`src/rtl/muldiv_iter.sv`:
```
// ============================================================================
// Module      : muldiv_iter
// Description : Iterative RV32M/RV64M multiply/divide unit with valid/ready
//               handshakes, one result bit per cycle on operand magnitudes.
// Revision    : 1.0 - initial release
// ============================================================================
`default_nettype none

module muldiv_iter #(
    parameter int XLEN = 32
) (
    input  logic            clk,
    input  logic            rst_n,
    input  logic            flush_i,
    input  logic            in_valid_i,
    output logic            in_ready_o,
    input  logic [2:0]      op_i,
    input  logic [XLEN-1:0] in_a_i,
    input  logic [XLEN-1:0] in_b_i,
    output logic            out_valid_o,
    input  logic            out_ready_i,
    output logic [XLEN-1:0] result_o
);

    localparam int              C_CNT_W    = $clog2(XLEN);
    localparam logic [C_CNT_W-1:0] C_CNT_LAST = C_CNT_W'(XLEN - 1);
    localparam logic [XLEN-1:0] C_MIN      = {1'b1, {(XLEN-1){1'b0}}};

    localparam logic [1:0] C_IDLE = 2'd0;
    localparam logic [1:0] C_CALC = 2'd1;
    localparam logic [1:0] C_FIX  = 2'd2;
    localparam logic [1:0] C_DONE = 2'd3;

    logic [1:0]          r_state_q, w_state_d;
    logic [C_CNT_W-1:0]  r_cnt_q;
    logic [2*XLEN-1:0]   r_acc_q;
    logic [XLEN-1:0]     r_opd_q;
    logic [2:0]          r_op_q;
    logic                r_sa_q, r_sb_q;
    logic [XLEN-1:0]     r_result_q;

    // Request decode
    logic            w_a_signed, w_b_signed, w_sa, w_sb;
    logic            w_b_zero, w_ovf, w_special;
    logic [XLEN-1:0] w_abs_a, w_abs_b, w_special_res;

    assign w_a_signed = (op_i == 3'd1) || (op_i == 3'd2) || (op_i == 3'd4) || (op_i == 3'd6);
    assign w_b_signed = (op_i == 3'd1) || (op_i == 3'd4) || (op_i == 3'd6);
    assign w_sa       = w_a_signed & in_a_i[XLEN-1];
    assign w_sb       = w_b_signed & in_b_i[XLEN-1];
    assign w_abs_a    = w_sa ? -in_a_i : in_a_i;
    assign w_abs_b    = w_sb ? -in_b_i : in_b_i;
    assign w_b_zero   = (in_b_i == '0);
    assign w_ovf      = ((op_i == 3'd4) || (op_i == 3'd6)) && (in_a_i == C_MIN) && (&in_b_i);
    assign w_special  = op_i[2] & (w_b_zero | w_ovf);

    always_comb begin
        w_special_res = '0;
        if (w_b_zero) begin
            w_special_res = op_i[1] ? in_a_i : '1;
        end else begin
            w_special_res = op_i[1] ? '0 : C_MIN;
        end
    end

    // Shared XLEN+1 adder: shift-add for multiply, trial subtract for divide
    logic            w_mul;
    logic [XLEN:0]   w_add_a, w_add_b, w_sum;
    logic            w_add_c;
    logic [2*XLEN-1:0] w_acc_next;

    assign w_mul = ~r_op_q[2];

    always_comb begin
        w_add_a = '0;
        w_add_b = '0;
        w_add_c = 1'b0;
        if (w_mul) begin
            w_add_a = {1'b0, r_acc_q[2*XLEN-1:XLEN]};
            w_add_b = r_acc_q[0] ? {1'b0, r_opd_q} : '0;
        end else begin
            w_add_a = r_acc_q[2*XLEN-1:XLEN-1];
            w_add_b = ~{1'b0, r_opd_q};
            w_add_c = 1'b1;
        end
    end

    assign w_sum = w_add_a + w_add_b + {{XLEN{1'b0}}, w_add_c};

    // Divide: w_sum[XLEN] set means the trial subtract borrowed
    always_comb begin
        w_acc_next = r_acc_q;
        if (w_mul) begin
            w_acc_next = {w_sum, r_acc_q[XLEN-1:1]};
        end else if (w_sum[XLEN]) begin
            w_acc_next = {r_acc_q[2*XLEN-2:0], 1'b0};
        end else begin
            w_acc_next = {w_sum[XLEN-1:0], r_acc_q[XLEN-2:0], 1'b1};
        end
    end

    // Sign correction of the magnitude result
    logic [2*XLEN-1:0] w_prod;
    logic [XLEN-1:0]   w_quot, w_rem, w_fix_res;

    assign w_prod = (r_sa_q ^ r_sb_q) ? -r_acc_q : r_acc_q;
    assign w_quot = (r_sa_q ^ r_sb_q) ? -r_acc_q[XLEN-1:0] : r_acc_q[XLEN-1:0];
    assign w_rem  = r_sa_q ? -r_acc_q[2*XLEN-1:XLEN] : r_acc_q[2*XLEN-1:XLEN];

    always_comb begin
        w_fix_res = '0;
        case (r_op_q)
            3'd0:                 w_fix_res = w_prod[XLEN-1:0];
            3'd1, 3'd2, 3'd3:     w_fix_res = w_prod[2*XLEN-1:XLEN];
            3'd4, 3'd5:           w_fix_res = w_quot;
            default:              w_fix_res = w_rem;
        endcase
    end

    // FSM: state register
    always_ff @(posedge clk or negedge rst_n) begin
        if (!rst_n) begin
            r_state_q <= C_IDLE;
        end else begin
            r_state_q <= w_state_d;
        end
    end

    // FSM: next state
    always_comb begin
        w_state_d = r_state_q;
        if (flush_i) begin
            w_state_d = C_IDLE;
        end else begin
            case (r_state_q)
                C_IDLE:  if (in_valid_i) w_state_d = w_special ? C_DONE : C_CALC;
                C_CALC:  if (r_cnt_q == C_CNT_LAST) w_state_d = C_FIX;
                C_FIX:   w_state_d = C_DONE;
                default: if (out_ready_i) w_state_d = C_IDLE;
            endcase
        end
    end

    // FSM: outputs
    always_comb begin
        in_ready_o  = (r_state_q == C_IDLE);
        out_valid_o = (r_state_q == C_DONE);
    end

    assign result_o = r_result_q;

    // Datapath registers
    always_ff @(posedge clk or negedge rst_n) begin
        if (!rst_n) begin
            r_cnt_q    <= '0;
            r_acc_q    <= '0;
            r_opd_q    <= '0;
            r_op_q     <= '0;
            r_sa_q     <= 1'b0;
            r_sb_q     <= 1'b0;
            r_result_q <= '0;
        end else if (flush_i) begin
            r_cnt_q <= '0;
        end else begin
            case (r_state_q)
                C_IDLE: begin
                    if (in_valid_i) begin
                        r_op_q  <= op_i;
                        r_sa_q  <= w_sa;
                        r_sb_q  <= w_sb;
                        r_cnt_q <= '0;
                        if (w_special) begin
                            r_result_q <= w_special_res;
                        end else if (op_i[2]) begin
                            r_acc_q <= {{XLEN{1'b0}}, w_abs_a};
                            r_opd_q <= w_abs_b;
                        end else begin
                            r_acc_q <= {{XLEN{1'b0}}, w_abs_b};
                            r_opd_q <= w_abs_a;
                        end
                    end
                end
                C_CALC: begin
                    r_acc_q <= w_acc_next;
                    r_cnt_q <= r_cnt_q + C_CNT_W'(1);
                end
                C_FIX: begin
                    r_result_q <= w_fix_res;
                    r_cnt_q    <= '0;
                end
                default: ;
            endcase
        end
    end

endmodule

`default_nettype wire
```
`config.mk`:
```
export PLATFORM = ihp-sg13g2
export DESIGN_NAME = muldiv_iter
export DESIGN_NICKNAME = d
export VERILOG_FILES = /design/src/rtl/muldiv_iter.sv
export SDC_FILE = /design/constraint.sdc
export NUM_CORES = 1
export LEC_CHECK = 0
export ABC_CLOCK_PERIOD_IN_PS = 5800
export BUFFER_PORTS_ARGS = -buffer_cell sg13g2_buf_2
export CORE_MARGIN = 17
export CORE_UTILIZATION = 45
export DETAILED_ROUTE_END_ITERATION = 7
export MAX_ROUTING_LAYER = Metal4
export SYNTH_ARGS = -nofsm -noshare
export SYNTH_HDL_FRONTEND = slang
export SYNTH_SLANG_ARGS = --single-unit
```
`constraint.sdc`:
```
create_clock -name clk -period 5.8 [get_ports clk]
set_input_delay 0.87 -clock clk [delete_from_list [all_inputs] [get_ports clk]]
set_output_delay 0.87 -clock clk [all_outputs]
set_load 0.02 [all_outputs]
```
==> impl_metrics.env, run 1 <==
export IMPL_run_status="complete, but fails checks"
export IMPL_violated_checks="fanout limit"
export IMPL_most_common_library_cell_in_the_layout_ignoring_fill_and_taps="o21ai_1"
export IMPL_die_width_um=282
export IMPL_cts_buffers_inserted=49
export IMPL_mostFrequentLayoutCells="o21ai_1 (327), nand2_1 (275), buf_1 (220)"
export IMPL_cpLargestDelayFamily="simple AND/OR/NAND/NOR gates"
export IMPL_drv_fanout=1
export IMPL_crit_path_top_delay_cell="nand3b_1"
export IMPL_maximum_number_of_pins_on_one_net_before_global_route_repair=17
export IMPL_clock_tree_buffer_depth=3
export IMPL_synth_fp_nets=2326
export IMPL_share_clk_of_total_power_pct=22.5
export IMPL_drt_iter0_markers=1355
export IMPL_finalSetupViolations=0
export IMPL_synth_seq_area_share_pct=24.7
export IMPL_vertical_die_dimension_um=282
export IMPL_initial_util_pct=45.6
export IMPL_syn_to_final_growth_pct=4.04
export IMPL_worstHoldEndpoint="result_o[26]$_DFFE_PN0P_"
export IMPL_tightest_slew_ns=0.439
export IMPL_coreArea_sq_um=60900
export IMPL_maxCapViolations=0
export IMPL_post_cts_resize_count=0
export IMPL_timing_critical_path_buf_inv=4
export IMPL_ports_placed_on_the_boundary=106
export IMPL_postSynth_topFlopCell="dfrbpq_1"
export IMPL_post_route_period_util_pct=63.8
export IMPL_final_max_slew_violation_count=0
export IMPL_full_die_area_sq_um=79700
export IMPL_post_detailed_route_count_of_antenna_violating_nets=0
export IMPL_worst_skew_pair_late_latency_ns=0.38
export IMPL_required_time_at_the_endpoint_of_the_critical_path_ns=6.05
export IMPL_nNetsFinal=2370
export IMPL_tapCellCount=0
export IMPL_clock_sinks=140
export IMPL_num_vias=15800
export IMPL_fin_area_sq_um=28900
export IMPL_cp_cell_sequence="buf_2 -> nor4_2 -> and4_1 -> nand3b_1 -> nand2b_2 -> nor4_2 -> nand3b_1 -> nor3_2 -> a22oi_1 -> nand2b_2 -> o21ai_1 -> buf_1 -> buf_1 -> buf_1 -> o21ai_1 -> o21ai_1"
export IMPL_fin_skew_ns=0.00832
export IMPL_drive_above_1_share_pct=7.37
export IMPL_p_switching_w=0.00198
export IMPL_grt_setup_unrepaired="no"
export IMPL_finalWorstPathRequiredPeriod_ns=3.70
export IMPL_clkTransAtPathRegs_ns=0.03
export IMPL_globalRoute_totalOverflow=0
export IMPL_drt_pass1_iter_count=5
export IMPL_grt_first_pass_wirelength_um=104000
export IMPL_track_usage_pct=15.1
export IMPL_detailed_place_hpwl_um=55200
export IMPL_detailed_place_area_sq_um=27300
export IMPL_antenna_found_initial=0
export IMPL_power_leakage_nw=2120
export IMPL_worst_ir_drop_vdd_mv=3.37
export IMPL_maxSlewHeadroom_pct=82.5
export IMPL_h_tree_level_count=5
export IMPL_crit_arrival_ns=3.95
export IMPL_timing_hold_worst_start="result_o[26]$_DFFE_PN0P_"
export IMPL_rrSetupSlack_ns=2.14
export IMPL_pwr_share_seq_pct=36.2
export IMPL_p_comb_share_pct=41.3
export IMPL_critPathMaxStageDelay_ns=0.29
export IMPL_drcViolationCount=0
export IMPL_max_clock_freq_ghz=0.270
export IMPL_timing_setup_tns_ns=0
export IMPL_critical_path_reg2reg_endpoint="r_acc_q[38]$_DFFE_PN0P_"
export IMPL_wl_um=67600
export IMPL_dr_vias_cell=6.86
export IMPL_internal_power_w=0.00337
export IMPL_io_buffers=105
export IMPL_number_of_instances_in_the_synthesized_netlist=2254
export IMPL_clk_root_buffer_cell="buf_8"
export IMPL_critPathCaptureType="flop"
export IMPL_grt_pass1_vias=15400
export IMPL_netSwitchingFraction_pct=37.0
export IMPL_rr_worst_depth=20
export IMPL_tritoncts="done"
export IMPL_cell_area_power_density_nw_per_um2=186
export IMPL_hold_violations=0
export IMPL_synth_lib_cells_used_distinct=36
export IMPL_synth_warnings=1
export IMPL_timing_hold_worst_class="reg2reg"
export IMPL_path_max_fanout=8
export IMPL_mappedNetlistArea_sq_um=27800
export IMPL_post_cts_setup_driven_buffer_insertion_count=0
export IMPL_core_rowCount=65
export IMPL_timing_critical_path_from_type="primary input"
export IMPL_yosys_register_bits=140
export IMPL_finalWeightedCongestion=0.671
export IMPL_synth_avg_cell_area_sq_um=12.3
export IMPL_n_antenna_cell=0
export IMPL_fillers=3809
export IMPL_routed_wire_length_per_instance_um=29.3
export IMPL_critical_path_class="in2reg"
export IMPL_worstHoldPathCells=2
export IMPL_cts_hold_buffers_added=0
export IMPL_critical_path_reg2reg_startpoint="r_acc_q[0]$_DFFE_PN0P_"
-- metal layers --
metal   global-route usage [%]  wire length [um]  up-vias
Metal3                    18.1             31200      618
Metal1                       -                 -     7807
Metal5                       -                 0        -
Metal4                  0.0969              3400        0
Metal2                    26.1             33000     7409
-- cell type report --
class | instances | area, sq um | area share, %
Clock inverter | 12 | 65.3 | 0.226
Multi-Input combinational cell | 1711 | 17500 | 60.6
Clock buffer | 49 | 1500 | 5.21
Sequential cell | 140 | 6860 | 23.7
Timing Repair Buffer | 325 | 2550 | 8.83
Inverter | 71 | 386 | 1.34
-- flip-flops by register name, indices dropped and copies added (netlist names) --
register	cells
r_acc_q	64
r_cnt_q	5
r_op_q	3
r_opd_q	32
r_sa_q	1
r_sb_q	1
r_state_q	2
result_o	32
-- worst max path at each step --
stage | startpoint | endpoint | cells after the start
finish | in_a_i[0] | result_o[6]$_DFFE_PN0P_ | 16
global route | r_acc_q[32]$_DFFE_PN0P_ | r_acc_q[38]$_DFFE_PN0P_ | 17
CTS | in_a_i[0] | result_o[6]$_DFFE_PN0P_ | 16
detailed placement | in_a_i[0] | result_o[6]$_DFFE_PN0P_ | 16
global placement | in_a_i[0] | result_o[5]$_DFFE_PN0P_ | 16
floorplan | in_b_i[1] | result_o[22]$_DFFE_PN0P_ | 18
-- power groups by stage --
stage	sequential, W	clock (W)	combinational (W)
CTS	0.00194	0.00120	0.00218
finish	0.00194	0.00121	0.00221
global placement	0.00194	0	0.00213
detailed placement	0.00195	0	0.00216
floorplan	0.00179	0	0.00184
global route	0.00198	0.00125	0.00243
-- kinds of logic after synthesis --
family / synth area share, %
compound gates: 23.0
xor+xnor: 10.7
buf+inv: 12.2
flops: 24.7
mux: 4.64
simple gates: 24.8
-- worst reg2reg max path, stage by stage (launching register included) --
cell and delay (ns):
dfrbpq_1 0.17, buf_1 0.19, buf_1 0.20, buf_1 0.21
buf_1 0.18, buf_1 0.19, nand2_1 0.09, xor2_1 0.11
o21ai_1 0.22, nand4_1 0.19, or2_1 0.17, nor4_1 0.16
a22oi_1 0.11, a21oi_2 0.13, xnor2_1 0.30, buf_1 0.23
buf_1 0.16, buf_1 0.20, mux2_1 0.21, nand3_1 0.05
nand2_1 0.05
-- synthesized netlist by cell type (all sizes together), types with 34 or more instances --
library cell	count	area share (%)
nand2	276	7.2
xor2	72	3.8
nor2	154	4.1
a22oi	46	1.8
nand3	74	2.4
o21ai	327	11
and2	55	1.8
mux2	71	4.6
a221oi	67	3.5
dfrbpq	140	25
buf	332	11
a21o	36	1.6
xnor2	132	6.9
inv	71	1.4
nor2b	34	1.1
nor3	44	1.5
a21oi	162	5.3
nand2b	47	1.6
-- metrics by stage --
step | utilization (%) | setup WS, ns | hold slack, ns | power [W] | instances
floorplan | - | 2.86 | 0.262 | 0.00363 | 2254
global placement | 44.9 | 1.88 | 0.273 | 0.00407 | 2247
detailed placement | 44.9 | 1.76 | 0.278 | 0.00411 | 2247
CTS | 47.5 | 2.17 | 0.285 | 0.00532 | 2308
global route | 47.5 | 1.82 | 0.292 | 0.00566 | 2308
finish | 47.5 | 2.10 | 0.283 | 0.00536 | 2308
(Power assumes the default switching activity.)
==> run 2: changes to the inputs <==
--- a/config.mk
+++ b/config.mk
@@ -5,7 +5,7 @@
 export SDC_FILE = /design/constraint.sdc
 export NUM_CORES = 1
 export LEC_CHECK = 0
-export ABC_CLOCK_PERIOD_IN_PS = 5800
+export ABC_CLOCK_PERIOD_IN_PS = 3900
 export BUFFER_PORTS_ARGS = -buffer_cell sg13g2_buf_2
 export CORE_MARGIN = 17
 export CORE_UTILIZATION = 45
==> constraint.sdc (replaced) <==
create_clock -name clk -period 3.9 [get_ports clk]
set_input_delay 0.585 -clock clk [delete_from_list [all_inputs] [get_ports clk]]
set_output_delay 0.585 -clock clk [all_outputs]
set_load 0.02 [all_outputs]
==> impl_metrics.env, run 2 (synthesized netlist as in run 1, its figures left out) <==
export IMPL_violated_checks="fanout limit"
export IMPL_finalWeightedCongestion=0.680
export IMPL_worstHoldPathCells=2
export IMPL_critPathCaptureType="flop"
export IMPL_tapCellCount=0
export IMPL_syn_to_final_growth_pct=4.82
export IMPL_fin_skew_ns=0.00905
export IMPL_timing_setup_tns_ns=0
export IMPL_tritoncts="done"
export IMPL_globalRoute_totalOverflow=0
export IMPL_drcViolationCount=0
export IMPL_power_leakage_nw=2110
export IMPL_clk_root_buffer_cell="buf_8"
export IMPL_timing_hold_worst_class="reg2reg"
export IMPL_hold_ws_ns=0.283
export IMPL_rrSetupSlack_ns=0.73
export IMPL_drive_above_1_share_pct=7.83
export IMPL_run_status="complete, but fails checks"
export IMPL_critical_path_class="reg2reg"
export IMPL_clock_tree_buffer_depth=3
export IMPL_clock_sinks=140
export IMPL_drt_pass1_iter_count=5
export IMPL_dr_vias_cell=6.83
export IMPL_required_time_at_the_endpoint_of_the_critical_path_ns=4.16
export IMPL_rr_worst_depth=18
export IMPL_h_tree_level_count=5
export IMPL_wl_um=68500
export IMPL_cts_hold_buffers_added=0
export IMPL_n_antenna_cell=0
export IMPL_nNetsFinal=2387
export IMPL_report_power_total_w=0.00798
export IMPL_finalWorstPathRequiredPeriod_ns=3.17
export IMPL_fin_area_sq_um=29100
export IMPL_critical_path_reg2reg_endpoint="r_acc_q[50]$_DFFE_PN0P_"
export IMPL_post_route_period_util_pct=81.2
export IMPL_routed_wire_length_per_instance_um=29.5
export IMPL_hold_violations=0
export IMPL_most_common_library_cell_in_the_layout_ignoring_fill_and_taps="o21ai_1"
export IMPL_cell_area_power_density_nw_per_um2=274
export IMPL_ports_placed_on_the_boundary=106
export IMPL_finalSetupViolations=0
export IMPL_drt_iter0_markers=1130
export IMPL_initial_util_pct=45.6
export IMPL_antenna_found_initial=0
export IMPL_timing_hold_worst_start="result_o[5]$_DFFE_PN0P_"
export IMPL_timing_critical_path_from_type="flop"
export IMPL_final_cell_count_no_fill=2325
export IMPL_detailed_place_area_sq_um=27500
export IMPL_maxSlewHeadroom_pct=77.5
export IMPL_track_usage_pct=15.4
export IMPL_crit_arrival_ns=3.43
export IMPL_cts_buffers_inserted=49
export IMPL_worst_ir_drop_vdd_mv=3.66
export IMPL_drv_fanout=1
export IMPL_largest_register_ffs=64
export IMPL_maxCapViolations=0
export IMPL_path_max_fanout=8
export IMPL_tightest_slew_ns=0.564
export IMPL_fillers=3798
export IMPL_coreArea_sq_um=60900
export IMPL_post_cts_setup_driven_buffer_insertion_count=0
export IMPL_grt_pass1_vias=15500
export IMPL_post_cts_resize_count=0
export IMPL_detailed_place_hpwl_um=55800
export IMPL_worstHoldEndpoint="result_o[5]$_DFFE_PN0P_"
export IMPL_maximum_number_of_pins_on_one_net_before_global_route_repair=17
export IMPL_clkTransAtPathRegs_ns=0.03
export IMPL_grt_first_pass_wirelength_um=106000
export IMPL_die_width_um=282
export IMPL_num_vias=15900
export IMPL_critical_path_reg2reg_startpoint="r_op_q[2]$_DFFE_PN0P_"
export IMPL_io_buffers=105
export IMPL_full_die_area_sq_um=79700
export IMPL_core_rowCount=65
export IMPL_max_clock_freq_ghz=0.316
export IMPL_largest_register="r_acc_q"
export IMPL_dp_cells=2264
export IMPL_post_detailed_route_count_of_antenna_violating_nets=0
export IMPL_final_max_slew_violation_count=0
export IMPL_grt_setup_unrepaired="no"
export IMPL_vertical_die_dimension_um=282
export IMPL_mostFrequentLayoutCells="o21ai_1 (327), nand2_1 (275), buf_1 (225)"
export IMPL_worst_skew_pair_late_latency_ns=0.38
## run 2: changes by cell type in the layout (fill, tap and decap cells not counted)
cell   delta
buf_2     +7
buf_1     +5
buf_8     +5
## run 2: routing by layer
layer   routed length [um]  track usage [%]  share of wire (%)  up-vias
Metal5                   0                -                  0        -
Metal2               33100             26.8                 48     7425
Metal4                3960            0.538                5.8        0
Metal1                   -                -                  -     7840
Metal3               31400             18.1                 46      619
## run 2: per-stage QoR
step,utilization [%],setup WS [ns]
finish,47.8,0.734
global placement,45.2,0.728
CTS,47.8,0.790
detailed placement,45.2,0.602
floorplan,-,1.25
global route,47.8,0.502
## run 2: critical path, stage by stage, from the launching register on
cell      delay, ns
dfrbpq_1       0.27
buf_2          0.18
buf_1          0.16
buf_1          0.20
buf_1          0.18
buf_1          0.19
buf_1          0.19
o21ai_1        0.13
a22oi_1        0.10
inv_1          0.05
a22oi_1        0.13
nand2_1        0.08
a221oi_1       0.12
a21oi_2        0.14
xnor2_1        0.38
buf_1          0.26
nor3_1         0.07
nor4_1         0.14
a21o_1         0.10
## run 2: worst max-delay path by stage
| stage | end | start |
|---|---|---|
| final | r_acc_q[50]$_DFFE_PN0P_ | r_op_q[2]$_DFFE_PN0P_ |
| after detailed placement | result_o[6]$_DFFE_PN0P_ | in_a_i[0] |
| after global placement | result_o[8]$_DFFE_PN0P_ | in_a_i[0] |
| after CTS | r_acc_q[50]$_DFFE_PN0P_ | r_op_q[2]$_DFFE_PN0P_ |
| after global routing | r_acc_q[50]$_DFFE_PN0P_ | r_op_q[2]$_DFFE_PN0P_ |
| after floorplan | result_o[22]$_DFFE_PN0P_ | in_b_i[1] |
## run 2: power breakdown
group          switching [W]  internal [W]
Combinational        0.00202       0.00129
Sequential          0.000364       0.00252
Clock               0.000559       0.00123
Total                0.00294       0.00504
## run 2: cell type report
class / count / area [sq um] / area share, %
repair buffers: 342 / 2770 / 9.51
inverters: 71 / 386 / 1.33
clock inverters: 12 / 65.3 / 0.224
clock buffers: 49 / 1500 / 5.17
flip-flops and latches: 140 / 6860 / 23.6
multi-input cells: 1711 / 17500 / 60.2
==> run 3: changes to the inputs <==
--- a/config.mk
+++ b/config.mk
@@ -5,7 +5,7 @@
 export SDC_FILE = /design/constraint.sdc
 export NUM_CORES = 1
 export LEC_CHECK = 0
-export ABC_CLOCK_PERIOD_IN_PS = 3900
+export ABC_CLOCK_PERIOD_IN_PS = 2750
 export BUFFER_PORTS_ARGS = -buffer_cell sg13g2_buf_2
 export CORE_MARGIN = 17
 export CORE_UTILIZATION = 45
==> constraint.sdc (replaced) <==
create_clock -name clk -period 2.75 [get_ports clk]
set_input_delay 0.4125 -clock clk [delete_from_list [all_inputs] [get_ports clk]]
set_output_delay 0.4125 -clock clk [all_outputs]
set_load 0.02 [all_outputs]
==> impl_metrics.env, run 3 (synthesized netlist as in run 1, its figures left out) <==
export IMPL_maximum_number_of_pins_on_one_net_before_global_route_repair=17
export IMPL_die_width_um=282
export IMPL_grt_first_pass_wirelength_um=106000
export IMPL_full_die_area_sq_um=79700
export IMPL_report_power_total_w=0.0114
export IMPL_run_status="complete, but fails checks"
export IMPL_cell_area_power_density_nw_per_um2=383
export IMPL_tritoncts="done"
export IMPL_vertical_die_dimension_um=282
export IMPL_rrSetupSlack_ns=0.17
export IMPL_largest_register="r_acc_q"
export IMPL_worst_skew_pair_late_latency_ns=0.38
export IMPL_clock_tree_buffer_depth=3
export IMPL_largest_register_ffs=64
export IMPL_multi_input_comb_area_sq_um=17500
export IMPL_critical_path_reg2reg_startpoint="r_acc_q[0]$_DFFE_PN0P_"
export IMPL_drt_metal2_wl_um=33300
export IMPL_io_buffers=105
export IMPL_ports_placed_on_the_boundary=106
export IMPL_worstHoldPathCells=2
export IMPL_worstHoldEndpoint="r_state_q[1]$_DFFE_PN0P_"
export IMPL_core_rowCount=65
export IMPL_critical_path_class="reg2reg"
export IMPL_tapCellCount=0
export IMPL_cts_hold_buffers_added=0
export IMPL_final_max_slew_violation_count=0
export IMPL_violated_checks="fanout limit"
export IMPL_mostFrequentLayoutCells="o21ai_1 (327), nand2_1 (275), buf_1 (247)"
export IMPL_hold_violations=0
export IMPL_cts_buffers_inserted=49
export IMPL_initial_util_pct=45.6
export IMPL_fillers=3731
export IMPL_drv_fanout=1
export IMPL_tightest_slew_ns=0.483
export IMPL_critPathCaptureType="flop"
export IMPL_most_common_library_cell_in_the_layout_ignoring_fill_and_taps="o21ai_1"
export IMPL_timing_hold_worst_start="flush_i"
export IMPL_worst_ir_drop_vdd_mv=8.24
export IMPL_path_max_fanout=7
export IMPL_track_usage_pct=15.5
export IMPL_syn_to_final_growth_pct=7.58
export IMPL_coreArea_sq_um=60900
export IMPL_antenna_found_initial=0
export IMPL_final_cell_count_no_fill=2387
export IMPL_drcViolationCount=0
export IMPL_wl_um=68700
export IMPL_nNetsFinal=2449
export IMPL_route_metal3_wl_um=31300
export IMPL_rr_worst_depth=16
export IMPL_finalWeightedCongestion=0.688
export IMPL_drt_iter0_markers=1337
export IMPL_clock_sinks=140
export IMPL_grt_pass1_vias=15700
export IMPL_finalWorstPathRequiredPeriod_ns=2.58
export IMPL_maxCapViolations=0
export IMPL_routed_wire_length_per_instance_um=28.8
export IMPL_drive_above_1_share_pct=9.34
export IMPL_wl_metal4_um=4080
export IMPL_post_detailed_route_count_of_antenna_violating_nets=0
export IMPL_crit_arrival_ns=2.83
export IMPL_clk_root_buffer_cell="buf_8"
export IMPL_fin_skew_ns=0.00827
export IMPL_globalRoute_totalOverflow=0
export IMPL_timing_critical_path_from_type="flop"
export IMPL_dp_cells=2322
export IMPL_timing_hold_worst_class="in2reg"
export IMPL_drt_pass1_iter_count=4
export IMPL_n_antenna_cell=0
export IMPL_detailed_place_hpwl_um=56800
export IMPL_h_tree_level_count=5
export IMPL_max_clock_freq_ghz=0.388
export IMPL_num_vias=16100
export IMPL_critical_path_reg2reg_endpoint="r_acc_q[63]$_DFFE_PN0P_"
export IMPL_power_leakage_nw=2080
export IMPL_post_route_period_util_pct=93.8
export IMPL_maxSlewHeadroom_pct=80.7
export IMPL_register_area_sq_um=6860
export IMPL_required_time_at_the_endpoint_of_the_critical_path_ns=3.00
export IMPL_clkTransAtPathRegs_ns=0.03
export IMPL_dr_vias_cell=6.73
export IMPL_finalSetupViolations=0
[run 3: worst max-delay path, stage by stage (launching register included)]
cell      delay [ns]
dfrbpq_1        0.26
buf_2           0.18
buf_1           0.17
buf_1           0.15
a21o_1          0.12
nand3_1         0.13
a22oi_1         0.17
nand3_1         0.11
nand3b_1        0.17
a21oi_1         0.12
a221oi_1        0.10
buf_2           0.11
o21ai_1         0.17
nand3_1         0.17
and4_1          0.13
o21ai_1         0.08
nand3_1         0.08
[run 3: per-stage QoR]
step	hold WS (ns)	cell area (sq um)	TNS, ns	utilization [%]	setup WS [ns]
global route	0.195	29900	-0.00189	49.1	-0.00189
floorplan	0.262	27800	0	-	0.270
detailed placement	0.277	28300	-0.0330	46.4	-0.0117
global placement	0.273	28300	0	46.4	0.0607
CTS	0.187	29800	0	49.0	0.165
finish	0.235	29900	0	49.1	0.170
[run 3: how the worst max path moves through the flow]
| stage | start | to | slack (ns) | cells after the start |
|---|---|---|---|---|
| after floorplan | in_b_i[1] | result_o[22]$_DFFE_PN0P_ | 0.27 | 18 |
| after global placement | in_a_i[1] | result_o[25]$_DFFE_PN0P_ | 0.06 | 15 |
| after detailed placement | in_a_i[2] | result_o[25]$_DFFE_PN0P_ | -0.01 | 15 |
| after CTS | r_acc_q[0]$_DFFE_PN0P_ | r_acc_q[57]$_DFFE_PN0P_ | 0.16 | 16 |
| after global routing | r_op_q[2]$_DFFE_PN0P_ | r_acc_q[63]$_DFFE_PN0P_ | -0.002 | 14 |
| final | r_acc_q[0]$_DFFE_PN0P_ | r_acc_q[63]$_DFFE_PN0P_ | 0.17 | 16 |
[run 3: repair_timing]
item                       CTS  global route
gates resized for setup      0             2
setup endpoints to repair    0            13
setup buffers                0             4
[run 3: area by class of cell]
class                   count  area share, %
multi-input cells        1711           58.7
flip-flops and latches    140           23.0
repair buffers            404           11.8
clock buffers              49           5.04
inverters                  71           1.29
clock inverters            12          0.219
[run 3: routing by layer]
metal | up-vias | global-route usage [%] | share of wire [%]
Metal1 | 7985 | - | -
Metal3 | 607 | 18.2 | 46
Metal4 | 0 | 0.436 | 5.9
Metal2 | 7468 | 27.0 | 48
Metal5 | - | - | 0
[run 3: where the power goes]
group / switching [W] / internal, W / total [W]
sequential: 0.000505 / 0.00357 / 0.00407
combinational: 0.00291 / 0.00195 / 0.00486
clock: 0.000776 / 0.00174 / 0.00252
